$ cat config.mk
export PLATFORM = asap7
export DESIGN_NAME = bus_hold_arbiter
export DESIGN_NICKNAME = d
export VERILOG_FILES = /design/src/rtl/bus_hold_arbiter.sv
export SDC_FILE = /design/constraint.sdc
export NUM_CORES = 1
export LEC_CHECK = 0
export BUFFER_PORTS_ARGS = -buffer_cell BUFx2_ASAP7_75t_R
export CORE_MARGIN = 3
export CORE_UTILIZATION = 59
export CORNER = TC
export DETAILED_ROUTE_END_ITERATION = 6
export HOLD_SLACK_MARGIN = 3.0
export PLACE_DENSITY = 0.86
export REMOVE_ABC_BUFFERS = 1
export SLEW_MARGIN = 20
export SYNTH_ARGS = -nofsm -noshare
export SYNTH_HDL_FRONTEND = slang
export SYNTH_SLANG_ARGS = --single-unit
$ cat constraint.sdc
# times in ps, capacitances in fF
create_clock -name clock -period 360 [get_ports clock]
set_input_delay 54 -clock clock [delete_from_list [all_inputs] [get_ports clock]]
set_output_delay 54 -clock clock [all_outputs]
set_load 0.5 [all_outputs]
$ cat src/rtl/bus_hold_arbiter.sv
// bus_hold_arbiter
//   Shares the system bus between the CPU, which owns it by default, and
//   NUM_REQ secondary masters. It uses the 8088 HOLD/HLDA handshake:
//   HOLD is raised, the arbiter waits for HLDA, grants one requester
//   round-robin, then hands the bus back. After every grant the CPU keeps
//   the bus for MIN_CPU_CYCLES CPU clocks before the next HOLD.
// Ports:
//   clock             system clock
//   reset             synchronous, active-high reset
//   cpu_clock_posedge one-clock strobe at each CPU clock rising edge
//   req               level request per master; held while using the bus
//   HLDA              CPU hold acknowledge, already synchronized to clock
//   HOLD              registered hold request to the CPU
//   grant             registered one-hot bus grant
//   bus_owned         high while any grant bit is set
//   grant_overrun     one-clock pulse when a grant reaches MAX_GRANT_CYCLES
module bus_hold_arbiter #(
  parameter int unsigned NUM_REQ          = 2,
  parameter int unsigned MIN_CPU_CYCLES   = 4,
  parameter int unsigned MAX_GRANT_CYCLES = 64
) (
  input  logic               clock,
  input  logic               reset,
  input  logic               cpu_clock_posedge,
  input  logic [NUM_REQ-1:0] req,
  input  logic               HLDA,
  output logic               HOLD,
  output logic [NUM_REQ-1:0] grant,
  output logic               bus_owned,
  output logic               grant_overrun
);

  localparam int unsigned IW = (NUM_REQ > 1) ? $clog2(NUM_REQ) : 1;
  localparam int unsigned GW = (MAX_GRANT_CYCLES > 0) ? $clog2(MAX_GRANT_CYCLES + 1) : 1;
  localparam int unsigned CW = (MIN_CPU_CYCLES > 0) ? $clog2(MIN_CPU_CYCLES + 1) : 1;

  localparam logic [GW-1:0] GRANT_MAX  = GW'(MAX_GRANT_CYCLES);
  localparam logic [GW-1:0] GRANT_LAST = GW'(MAX_GRANT_CYCLES - 1);
  localparam logic [CW-1:0] COOL_LAST  = CW'(MIN_CPU_CYCLES - 1);
  localparam logic [IW-1:0] LAST_INIT  = IW'(NUM_REQ - 1);

  typedef enum logic [2:0] {
    S_IDLE,
    S_HOLD_WAIT,
    S_GRANTED,
    S_RELEASE,
    S_COOLDOWN
  } state_t;

  state_t               state, state_n;
  logic                 hold_n;
  logic [NUM_REQ-1:0]   grant_n;
  logic                 overrun_n;
  logic [IW-1:0]        last_grant, last_grant_n;
  logic [GW-1:0]        grant_cnt, grant_cnt_n;
  logic [CW-1:0]        cool_cnt, cool_cnt_n;
  logic [IW-1:0]        winner;
  logic [IW-1:0]        cand;
  logic                 found;

  assign bus_owned = |grant;

  always_ff @(posedge clock) begin
    if (reset) begin
      state         <= S_IDLE;
      HOLD          <= 1'b0;
      grant         <= '0;
      grant_overrun <= 1'b0;
      last_grant    <= LAST_INIT;
      grant_cnt     <= '0;
      cool_cnt      <= '0;
    end else begin
      state         <= state_n;
      HOLD          <= hold_n;
      grant         <= grant_n;
      grant_overrun <= overrun_n;
      last_grant    <= last_grant_n;
      grant_cnt     <= grant_cnt_n;
      cool_cnt      <= cool_cnt_n;
    end
  end

  // Round-robin search starting just above the previous winner, wrapping.
  always_comb begin
    winner = last_grant;
    found  = 1'b0;
    cand   = '0;
    for (int unsigned k = 1; k <= NUM_REQ; k++) begin
      cand = IW'((32'(last_grant) + k) % NUM_REQ);
      if (!found && req[cand]) begin
        found  = 1'b1;
        winner = cand;
      end
    end
  end

  always_comb begin
    state_n      = state;
    hold_n       = HOLD;
    grant_n      = grant;
    overrun_n    = 1'b0;
    last_grant_n = last_grant;
    grant_cnt_n  = grant_cnt;
    cool_cnt_n   = cool_cnt;

    case (state)
      S_IDLE: begin
        // HLDA is deliberately ignored here: HOLD must always go out first.
        if (|req) begin
          state_n = S_HOLD_WAIT;
          hold_n  = 1'b1;
        end
      end

      S_HOLD_WAIT: begin
        hold_n = 1'b1;
        if (HLDA) begin
          if (|req) begin
            state_n          = S_GRANTED;
            grant_n          = '0;
            grant_n[winner]  = 1'b1;
            last_grant_n     = winner;
            grant_cnt_n      = '0;
          end else begin
            state_n = S_RELEASE;
            hold_n  = 1'b0;
          end
        end
      end

      S_GRANTED: begin
        if (cpu_clock_posedge && (grant_cnt != GRANT_MAX))
          grant_cnt_n = grant_cnt + 1'b1;
        if (!HLDA) begin
          // CPU took the bus back: abort wins over any overrun report.
          state_n = S_RELEASE;
          hold_n  = 1'b0;
          grant_n = '0;
        end else begin
          // Overrun fires only on the strobe that reaches the limit, so the
          // saturated counter cannot retrigger it.
          overrun_n = cpu_clock_posedge && (grant_cnt == GRANT_LAST);
          if (!req[last_grant]) begin
            state_n = S_RELEASE;
            hold_n  = 1'b0;
            grant_n = '0;
          end
        end
      end

      S_RELEASE: begin
        hold_n = 1'b0;
        if (!HLDA) begin
          if (MIN_CPU_CYCLES == 0) begin
            state_n = S_IDLE;
          end else begin
            state_n    = S_COOLDOWN;
            cool_cnt_n = '0;
          end
        end
      end

      S_COOLDOWN: begin
        hold_n = 1'b0;
        if (cpu_clock_posedge) begin
          if (cool_cnt == COOL_LAST)
            state_n = S_IDLE;
          else
            cool_cnt_n = cool_cnt + 1'b1;
        end
      end

      default: begin
        state_n = S_IDLE;
        hold_n  = 1'b0;
        grant_n = '0;
      end
    endcase
  end

endmodule

== After elaboration in Yosys (flattened, before gate mapping) ==
Index checks and enable logic that the tools add are counted.
Operators by class
  add/sub/neg operators: 4
  $lt $le $gt $ge: 5
  eq/ne operators: 16
  multiplexer cells: 39
  bitwise gates (word level): 3
  reductions and logical operators: 18
Operators by type and width (count)
  $mux 3: 10
  $mux 7: 3
  $mux 1: 16
  $ne 2x2->1 const B: 8
  $pmux 3 s5: 1
  $pmux 7 s2: 1
  $reduce_and 4->1: 3
  $eq 3x2->1 const B: 3
  $lt 1x2->1 const B: 4
  $mux 2: 4
  $add 7x1->7 const B: 1
  $eq 7x6->1 const B: 1
  $ne 7x7->1 const B: 1
  $pmux 2 s3: 1
  $pmux 3 s2: 1
  $reduce_and 6->1: 1
  $reduce_or 3->1: 2
  $logic_and 1x1->1: 4
  $reduce_bool 2->1: 2
  $reduce_or 2->1: 2
  $add 3x1->3 const B: 1
  $eq 3x1->1 const B: 1
  $eq 3x3->1 const B: 1
  $logic_not 3->1: 1
  other kinds (9): 12
Storage, ports and cells
  register bits: 18
  input port bits: 6
  output and inout port bits: 5

== Longest topological paths before layout ==
Gate-level depths: netlist of the first run.
  word-level depth: 14
  mapped depth: 7
  gate-level depth less buffers: 5

== Least setup slack after synthesis of the first run ==
Ideal clock, no wire load.
  path kind: reg2reg
  start: register state[0]
  end: register state[2]
  arrival time: 241.1 ps
  data required time: 339.1 ps
  slack: 98.0 ps
  cell stages (with the launch flop): 7
  clock period less this slack: 262.0 ps
  cell sequence: DFFHQNx1 -> BUFx12f -> NAND2x2 -> NOR2x2 -> AO33x2 -> OR5x1 -> OAI21x1
Between the ends
  longest elaborated chain between the ends: 3
  elaborated cells between the ends (all ways): 13
Ends and longest elaborated chain
  start, declared: line 50  | state_t state, state_n;
  start signal, assigned: line 73  | state <= state_n;
  $eq 3x2->1 (tied with other cells): line 106  | case (state)
  $ne 3x3->1 (no line) or $ne 2x2->1 (tied branches)
  $reduce_and 6->1 (no line)
Several ways; a longest one is shown, not always the timed one.
A chain may end at the register's enable or synchronous reset.

== Worst setup path in the final report of the first run ==
Ends and elaborated chain as after synthesis.

==> results of run 1 <==
[through the flow]
step	hold slack, ps	instance area [sq um]	worst slack, ps	total power (W)
after floorplan	48.7	15.8	67.3	0.000174
after global placement	56.3	17.7	73.9	0.000188
after detailed placement	57.2	17.7	68.0	0.000189
after CTS	36.4	17.9	68.2	0.000214
after global routing	36.9	17.9	60.1	0.000221
final	35.7	17.9	67.1	0.000213
[sequential cells by signal (all words and copies together), names as in the netlist]
signal	flops
cool_cnt	3
last_grant	1
state	3
grant_overrun	1
grant_cnt	7
HOLD	1
grant	2
[critical path: stages (launching register included)]
cell	delay, ps
DFFHQNx1	95
NAND2x2	31
NOR2x2	27
AO33x2	62
OR5x1	53
OAI21x1	10
[kinds of logic after synthesis]
family	after synthesis	synth area share (%)
AOI/OAI and AO/OA	39	27.5
xor gates and xnor gates	1	1.04
buffers and inverters	28	10.9
DFF	18	31.3
and+or+nand+nor	51	29.3
[area by class of cell]
cell class | instances | area (sq um)
flip-flops and latches | 18 | 5.25
multi-input cells | 91 | 9.70
repair buffers | 11 | 0.816
clock buffers | 3 | 0.219
well taps | 36 | 1.05
inverters | 20 | 0.875
fillers | 132 | 7.81
[layer usage]
layer	vias up	track usage, %	wire [microns]
M1	494	-	-
M2	607	6.61	111
M3	68	4.98	126
M4	7	1.11	33
M5	0	0.640	6
M6	0	0	0
M7	-	0	0
[where the power goes]
part           internal (W)  total (W)  switching, W
registers         0.0000715  0.0000888     0.0000173
logic             0.0000443  0.0000978     0.0000535
clock network    0.00000873  0.0000267     0.0000179
total              0.000125   0.000213     0.0000887
[cells in the final DEF (no fill, tap or decap)]
master and instances:
BUFx2 13, AO21x1 7, OR5x1 2, DFFHQNx1 18
AO221x1 1, AOI21x1 7, OAI21x1 8, AO32x1 2
AND4x1 1, BUFx3 1, NAND2x1 5, XOR2x1 1
AND5x1 3, AO33x2 1, INVx1 20, AND2x2 5
OA211x2 3, OR3x1 10, OR4x1 7, NAND2x2 1
NOR3x1 1, NOR2x2 1, OA21x2 6, AO211x2 1
AOI211x1 3, AND3x1 4, NOR2x1 9, OR2x2 2
[how the worst max path moves through the flow]
stage | cells past startpoint | start | to | slack [ps]
2_1_floorplan | 5 | state[2]$_SDFFE_PP0P_ | state[2]$_SDFFE_PP0P_ | 67
3_3_place_gp | 5 | state[0]$_SDFFE_PP0P_ | state[2]$_SDFFE_PP0P_ | 74
3_5_place_dp | 5 | state[0]$_SDFFE_PP0P_ | state[2]$_SDFFE_PP0P_ | 68
4_1_cts | 5 | state[0]$_SDFFE_PP0P_ | state[2]$_SDFFE_PP0P_ | 68
5_1_grt | 5 | state[0]$_SDFFE_PP0P_ | state[2]$_SDFFE_PP0P_ | 60
6_report | 5 | state[0]$_SDFFE_PP0P_ | state[2]$_SDFFE_PP0P_ | 67
==> impl_metrics.env, run 1 <==
export IMPL_htree_levels=1
export IMPL_final_max_slew_viol_count=0
export IMPL_ys_types=28
export IMPL_synth_top_cells_by_area="DFFHQNx1, OAI21x1, INVx1"
export IMPL_period_share_pct=81.4
export IMPL_drc=0
export IMPL_min_from="reset"
export IMPL_tightest_slew_ps=110
export IMPL_worstPathRequired_ps=393
export IMPL_via_per_inst=6.57
export IMPL_utilization_pct=69.6
export IMPL_worstReg2RegStart="state[0]$_SDFFE_PP0P_"
export IMPL_tritoncts="done"
export IMPL_worstPathMaxFanout=11
export IMPL_synth_seq_cells=18
export IMPL_syn_to_final_growth_pct=6.69
export IMPL_synth_sequential_area_ratio_pct=31.3
export IMPL_cp_start_kind="register"
export IMPL_cts_setup_buffers=0
export IMPL_reg2reg_to="state[2]$_SDFFE_PP0P_"
export IMPL_die_w_microns=11.3
export IMPL_clkTransAtPathRegs_ps=30
export IMPL_ant_nets=0
export IMPL_yosysMostFrequentCell="INVx1"
export IMPL_drt_pass1_iter_count=2
export IMPL_ctsRootBufferMaster="BUFx2"
export IMPL_outcome="completed"
export IMPL_skew_ps=3.58
export IMPL_die_h_microns=11.3
export IMPL_synth_top_area_share_pct=31.3
export IMPL_drive_above_1_share_pct=23.8
export IMPL_postCtsHoldBufs=0
export IMPL_grt_pass1_wl_microns=474
export IMPL_post_cts_resized=0
export IMPL_power_leakage_nw=14.6
export IMPL_path_class="register to register"
export IMPL_vias=1176
export IMPL_finalHoldViolations=0
export IMPL_grt_max_degree=15
export IMPL_drt_wl_total_microns=277
export IMPL_core_sq_um=25.7
export IMPL_synth_warnings=1
export IMPL_avgSynthCellArea_sq_um=0.122
export IMPL_placed_cells=176
export IMPL_rows=18
export IMPL_synthTopCellsByCount="INVx1, DFFHQNx1, OR3x1"
export IMPL_finalSetupViolCount=0
export IMPL_min_period_ps=293
export IMPL_pin_count=11
export IMPL_clkLatencyLatePin_ps=45
export IMPL_drt_initial_drc_count=17
export IMPL_cts_buffers=3
export IMPL_grt_ovfl_total=0
export IMPL_ir_drop_mv=5.93
export IMPL_setup_tns_ps=0
export IMPL_hpwl_microns=220
export IMPL_max_freq_mhz=3410
export IMPL_die_area_sq_um=128
export IMPL_reg2reg_depth=5
export IMPL_relSlewSlack_pct=65.6
export IMPL_netlist_area_sq_um=16.8
export IMPL_hold_depth=2
export IMPL_wl_per_cell_microns=1.55
export IMPL_reg2reg_slack_ps=67
export IMPL_synthesis_instances=137
export IMPL_hold_end="grant_cnt[4]$_SDFFE_PP0P_"
export IMPL_grt_usage_pct=2.75
export IMPL_finalNetCount=151
export IMPL_gp_congestion=0.484
export IMPL_setup_worst_path_end_class="register"
export IMPL_worstPathArrival_ps=326
export IMPL_synth_largest_area_cell="DFFHQNx1"
export IMPL_maxCapViolCount=0
export IMPL_p_per_area_mw_per_mm2=11900
export IMPL_async_reset_ff_share_pct=0
export IMPL_initial_core_util_pct=65.3
export IMPL_io_buffers=10
export IMPL_rsz0062_at_grt="false"
export IMPL_grt_pass1_vias=1103
export IMPL_insertedDiodeCount=0
export IMPL_fin_cells=179
export IMPL_synthFlopType="DFFHQNx1"
export IMPL_clock_path_buffers=2
export IMPL_worst_hold_path_type="primary input to register"
export IMPL_cts_sinks=18
Power figures use the tool's default switching activity.
==> inputs of run 2 (changes only) <==
==> constraint.sdc (replaced) <==
# times in ps, capacitances in fF
create_clock -name clock -period 305 [get_ports clock]
set_input_delay 45.75 -clock clock [delete_from_list [all_inputs] [get_ports clock]]
set_output_delay 45.75 -clock clock [all_outputs]
set_load 0.5 [all_outputs]
==> run 2 against run 1 <==
Sequential cell count did not move. Non-clock buffer count is 2 higher. Global-route usage grew 0.32 points. Worst hold slack got worse by 11 ps. Total power increased by 25%. Sequential power increased by 6.0%. Clock skew up 0.74 ps. Clock power up 47%. Clock-buffer cell count grew 1. Via count increased by 6.1%.
==> impl_metrics.env, run 2 (synthesis gave the netlist of run 1 again) <==
export IMPL_min_from="reset"
export IMPL_die_area_sq_um=128
export IMPL_seqPwrFrac_pct=35.3
export IMPL_hold_end="grant_cnt[2]$_SDFFE_PP0P_"
export IMPL_finalSetupViolCount=0
export IMPL_drc=0
export IMPL_tritoncts="done"
export IMPL_gp_congestion=0.493
export IMPL_worst_hold_path_type="primary input to register"
export IMPL_initial_core_util_pct=65.3
export IMPL_worstPathRequired_ps=341
export IMPL_cts_setup_buffers=0
export IMPL_die_h_microns=11.3
export IMPL_via_per_inst=6.86
export IMPL_switching_share_pct=41.1
export IMPL_die_w_microns=11.3
export IMPL_ctsRootBufferMaster="BUFx2"
export IMPL_grt_max_degree=13
export IMPL_hold_depth=2
export IMPL_tightest_slew_ps=70.1
export IMPL_largest_reg_flops=7
export IMPL_cp_start_kind="register"
export IMPL_core_sq_um=25.7
export IMPL_final_cell_area_sq_um=18.2
export IMPL_post_cts_resized=0
export IMPL_pwr_share_clk_pct=14.7
export IMPL_slowest_stage="DFFHQNx1"
export IMPL_reg2reg_to="state[2]$_SDFFE_PP0P_"
export IMPL_drt_pass1_iter_count=2
export IMPL_syn_to_final_growth_pct=8.42
export IMPL_final_cell_mix="INVx1, DFFHQNx1, BUFx2"
export IMPL_clkTransAtPathRegs_ps=34
export IMPL_io_buffers=10
export IMPL_clock_path_buffers=2
export IMPL_max_flop_register="grant_cnt"
export IMPL_path_class="register to register"
export IMPL_setup_worst_path_end_class="register"
export IMPL_finalHoldViolations=0
export IMPL_place_area_sq_um=17.9
export IMPL_min_period_ps=270
export IMPL_clkLatencyLatePin_ps=46
export IMPL_holdWs_ps=24.7
export IMPL_cts_buffers=3
export IMPL_relSlewSlack_pct=78.1
export IMPL_grt_pass1_wl_microns=519
export IMPL_period_share_pct=88.7
export IMPL_setup_tns_ps=0
export IMPL_ir_drop_mv=8.38
export IMPL_p_per_area_mw_per_mm2=14700
export IMPL_rsz0062_at_grt="false"
export IMPL_fin_cells=182
export IMPL_worstPathArrival_ps=307
export IMPL_cp_top_family="simple AND/OR/NAND/NOR gates"
export IMPL_maxCapViolCount=0
export IMPL_max_freq_mhz=3700
export IMPL_drt_initial_drc_count=15
export IMPL_p_switching_w=0.000110
export IMPL_grt_usage_pct=3.07
export IMPL_pin_count=11
export IMPL_cp_cell_sequence="NAND2x2, NOR2x2, AO33x2, OR5x1, OAI21x1"
export IMPL_outcome="completed"
export IMPL_post_place_ws_ps=33.1
export IMPL_hpwl_microns=239
export IMPL_worstReg2RegStart="state[2]$_SDFFE_PP0P_"
export IMPL_layout_setup_ws_ps=34.6
export IMPL_htree_levels=1
export IMPL_vias=1248
export IMPL_wl_per_cell_microns=1.73
export IMPL_grt_pass1_vias=1144
export IMPL_reg_top3="grant_cnt x7, cool_cnt x3, state x3"
export IMPL_p_int_w=0.000157
export IMPL_drt_wl_total_microns=314
export IMPL_reg2reg_depth=5
export IMPL_power_leakage_nw=15.0
export IMPL_cts_sinks=18
export IMPL_insertedDiodeCount=0
export IMPL_final_common_cell="INVx1"
export IMPL_final_max_slew_viol_count=0
export IMPL_comb_power_share_pct=50.0
export IMPL_reg2reg_slack_ps=35
export IMPL_critPathBufInv=0
export IMPL_placed_cells=178
export IMPL_ant_nets=0
export IMPL_critical_path_max_stage_delay_ps=83
export IMPL_grt_ovfl_total=0
export IMPL_finalNetCount=153
export IMPL_worstPathMaxFanout=8
export IMPL_skew_ps=4.32
export IMPL_drive_above_1_share_pct=25.3
export IMPL_rows=18
export IMPL_postCtsHoldBufs=0
run 2: cell count changes in the layout (fill, tap and decap cells not counted):
cell and delta:
BUFx4f +1, BUFx3 +2
run 2: per-stage QoR:
stage,utilization [%],total power (W)
6_report,70.7,0.000267
3_5_place_dp,69.4,0.000230
3_3_place_gp,69.4,0.000228
5_1_grt,70.7,0.000275
4_1_cts,70.7,0.000266
2_1_floorplan,-,0.000206
run 2: layout make-up:
class,instances,area [sq um]
Clock buffer,4,0.335
Multi-Input combinational cell,91,9.70
Tap cell,36,1.05
Timing Repair Buffer,13,0.991
Inverter,20,0.875
Sequential cell,18,5.25
Fill cell,141,7.52
run 2: how the worst max path moves through the flow:
stage	cells past startpoint	end	slack [ps]	from
after floorplan	5	state[2]$_SDFFE_PP0P_	12	state[2]$_SDFFE_PP0P_
after global placement	5	state[2]$_SDFFE_PP0P_	39	state[2]$_SDFFE_PP0P_
after detailed placement	5	state[2]$_SDFFE_PP0P_	33	state[2]$_SDFFE_PP0P_
after CTS	5	state[2]$_SDFFE_PP0P_	35	state[2]$_SDFFE_PP0P_
after global routing	5	state[2]$_SDFFE_PP0P_	28	state[2]$_SDFFE_PP0P_
final	5	state[2]$_SDFFE_PP0P_	35	state[2]$_SDFFE_PP0P_
run 2: power groups by stage:
stage	Combinational (W)	Sequential, W	Clock, W
after floorplan	0.0000985	0.000107	0
after global placement	0.000131	0.0000970	0
after detailed placement	0.000132	0.0000974	0
after CTS	0.000133	0.0000941	0.0000391
after global routing	0.000139	0.0000946	0.0000412
final	0.000133	0.0000941	0.0000392
run 2: per-layer routing:
metal / routed length (microns) / up-vias / GRT usage (%)
M5: 7 / 0 / 0.832
M7: 0 / - / 0
M4: 39 / 8 / 1.08
M6: 0 / 0 / 0
M1: - / 500 / -
M2: 120 / 666 / 7.02
M3: 147 / 74 / 5.89
==> inputs of run 3 (changes only) <==
--- a/config.mk
+++ b/config.mk
@@ -5,9 +5,10 @@
 export SDC_FILE = /design/constraint.sdc
 export NUM_CORES = 1
 export LEC_CHECK = 0
+export ABC_AREA = 1
 export BUFFER_PORTS_ARGS = -buffer_cell BUFx2_ASAP7_75t_R
 export CORE_MARGIN = 3
-export CORE_UTILIZATION = 59
+export CORE_UTILIZATION = 60
 export CORNER = TC
 export DETAILED_ROUTE_END_ITERATION = 6
 export HOLD_SLACK_MARGIN = 3.0
==> run 3 against run 2 <==
Global-route usage increased by 0.069 points. Cell count rose by 24%. Synthesized area increased by 18%. Cell area up 20%. Clock-buffer cell count decreased by 1. Clock skew decreased by 1.2 ps. Utilization up 0.78 points. First-iteration DRC count is 60% lower. Worst setup slack worse by 15 ps. Worst hold slack got worse by 1.9 ps. Combinational power up 21%. Clock power fell by 21%. Critical endpoint is now grant_cnt[0]$_SDFFE_PP0P_. Largest power group unchanged.
==> impl_metrics.env, run 3 <==
export IMPL_drt_wl_total_microns=340
export IMPL_finalSetupViolCount=0
export IMPL_critPathBufInv=2
export IMPL_reg2reg_to="grant_cnt[0]$_SDFFE_PP0P_"
export IMPL_drt_pass1_iter_count=2
export IMPL_grt_pass1_wl_microns=573
export IMPL_cp_num_cells=7
export IMPL_power_leakage_nw=18.0
export IMPL_max_freq_mhz=3500
export IMPL_rows=20
export IMPL_core_sq_um=30.6
export IMPL_period_share_pct=93.6
export IMPL_grt_pass1_vias=1378
export IMPL_slowest_stage="DFFHQNx1"
export IMPL_ir_drop_mv=10.3
export IMPL_min_period_ps=285
export IMPL_synth_top_cells_by_area="DFFHQNx1, NAND2x1, AOI21x1"
export IMPL_p_per_area_mw_per_mm2=13400
export IMPL_io_buffers=10
export IMPL_critical_path_max_stage_delay_ps=84
export IMPL_worstPathArrival_ps=316
export IMPL_drt_initial_drc_count=6
export IMPL_clkLatencyLatePin_ps=45
export IMPL_cp_start_kind="register"
export IMPL_layout_setup_ws_ps=19.5
export IMPL_via_per_inst=6.03
export IMPL_maxCapViolCount=0
export IMPL_drive_above_1_share_pct=19.5
export IMPL_final_common_cell="NAND2x1"
export IMPL_htree_levels=1
export IMPL_fin_cells=225
export IMPL_path_class="register to register"
export IMPL_relSlewSlack_pct=76.3
export IMPL_cts_buffers=3
export IMPL_clkTransAtPathRegs_ps=30
export IMPL_startpoint="state[2]$_SDFFE_PP0P_"
export IMPL_critPathCapture="grant_cnt[0]$_SDFFE_PP0P_"
export IMPL_postCtsHoldBufs=0
export IMPL_gr_usage_m3_pct=7.26
export IMPL_initial_core_util_pct=64.5
export IMPL_setup_tns_ps=0
export IMPL_synth_top_area_share_pct=26.6
export IMPL_rsz0062_at_grt="false"
export IMPL_finalHoldViolations=0
export IMPL_synthesis_instances=172
export IMPL_reg2reg_slack_ps=20
export IMPL_yosysMostFrequentCell="NAND2x1"
export IMPL_synth_seq_cells=18
export IMPL_die_area_sq_um=138
export IMPL_gp_congestion=0.488
export IMPL_synth_sequential_area_ratio_pct=26.6
export IMPL_outcome="completed"
export IMPL_tightest_slew_ps=75.9
export IMPL_worstPathMaxFanout=6
export IMPL_grt_usage_pct=3.14
export IMPL_cts_sinks=18
export IMPL_cp_top_family="flip-flops"
export IMPL_final_cell_mix="NAND2x1, INVx1, NOR2x1"
export IMPL_ctsRootBufferMaster="BUFx2"
export IMPL_finalNetCount=193
export IMPL_wl_per_cell_microns=1.51
export IMPL_cp_cell_sequence="NAND2x2, NOR2x2, INVx4, NOR2x2, AOI21x1, INVx3, AOI211x1"
export IMPL_placed_cells=222
export IMPL_largest_reg_flops=7
export IMPL_max_flop_register="grant_cnt"
export IMPL_drc=0
export IMPL_grt_max_degree=16
export IMPL_netlist_area_sq_um=19.8
export IMPL_use_m2_pct=5.88
export IMPL_cpMostUsedCell="NOR2x2"
export IMPL_grt_ovfl_total=0
export IMPL_worstPathRequired_ps=335
export IMPL_clock_path_buffers=2
export IMPL_ys_types=25
export IMPL_post_place_ws_ps=26.7
export IMPL_synthTopCellsByCount="NAND2x1, INVx1, NOR2x1"
export IMPL_synth_largest_area_cell="DFFHQNx1"
export IMPL_skew_ps=3.15
export IMPL_tritoncts="done"
export IMPL_grt_busiest_layer="M3"
export IMPL_vias=1357
export IMPL_post_cts_resized=0
export IMPL_synthFlopType="DFFHQNx1"
export IMPL_reg2reg_depth=7
export IMPL_async_reset_ff_share_pct=0
export IMPL_use_m4_pct=0.868
export IMPL_syn_to_final_growth_pct=10.8
export IMPL_die_h_microns=11.7
export IMPL_final_max_slew_viol_count=0
export IMPL_fillers=167
export IMPL_synth_warnings=1
export IMPL_reg_top3="grant_cnt x7, cool_cnt x3, state x3"
export IMPL_cts_setup_buffers=0
export IMPL_ant_nets=0
export IMPL_worst_hold_path_type="primary input to register"
export IMPL_pin_count=11
export IMPL_setup_worst_path_end_class="register"
export IMPL_avgSynthCellArea_sq_um=0.115
export IMPL_die_w_microns=11.7
export IMPL_worstReg2RegStart="state[2]$_SDFFE_PP0P_"
export IMPL_insertedDiodeCount=0
export IMPL_hpwl_microns=293
[run 3: cell types whose count changed after synthesis, sizes merged, moves of 5 or more]
cell / change
AOI21: +10
BUF: -5
INV: +9
NAND2: +31
OR4: -7
NOR2: +16
OR3: -8
NAND3: +6
[run 3: report_power, final]
group           total, W  leakage, nW  switching (W)  internal (W)
clock          0.0000311        0.205      0.0000208     0.0000103
combinational   0.000161         13.8       0.000109     0.0000518
sequential      0.000101         3.96      0.0000152     0.0000860
[run 3: through the flow]
step,cell area (sq um),total power [W],hold WS (ps),util (%)
after CTS,21.9,0.000295,22.2,71.5
after detailed placement,21.7,0.000266,57.0,70.8
after global placement,21.7,0.000262,55.2,70.8
final,21.9,0.000293,22.8,71.5
after global routing,21.9,0.000306,19.2,71.5
after floorplan,19.5,0.000240,40.5,-
[run 3: worst min-delay path by stage]
| stage | startpoint | to | depth (start not counted) |
|---|---|---|---|
| after floorplan | reset | cool_cnt[0]$_SDFFE_PP0P_ | 1 |
| after global placement | grant_cnt[6]$_SDFFE_PP0P_ | grant_cnt[6]$_SDFFE_PP0P_ | 1 |
| after detailed placement | cool_cnt[2]$_SDFFE_PP0P_ | cool_cnt[2]$_SDFFE_PP0P_ | 1 |
| after CTS | HLDA | grant_overrun$_SDFF_PP0_ | 2 |
| after global routing | HLDA | grant_overrun$_SDFF_PP0_ | 2 |
| final | HLDA | grant_overrun$_SDFF_PP0_ | 2 |
[run 3: metal layers]
layer | routed length, microns | share of wire, %
M7 | 0 | 0
M6 | 0 | 0
M5 | 12 | 3.5
M4 | 19 | 5.6
M3 | 192 | 56
M2 | 116 | 34
[run 3: cell families (layout without fill, tap and decap cells)]
group           after synthesis  count (layout)  share of synthesized area [%]
simple gates                 82              82                           41.1
compound gates               39              39                           23.2
buf+inv                      32              45                           8.27
flops                        18              18                           26.6
xor+xnor                      1               1                          0.812
[run 3: layout make-up]
type	instances	area [sq um]	area share (%)
clock buffer	3	0.219	0.999
inverter	29	1.40	6.39
multi-input combinational	122	12.9	58.8
sequential	18	5.25	24.0
tap	40	1.17	5.33
timing repair buffer	13	0.991	4.53
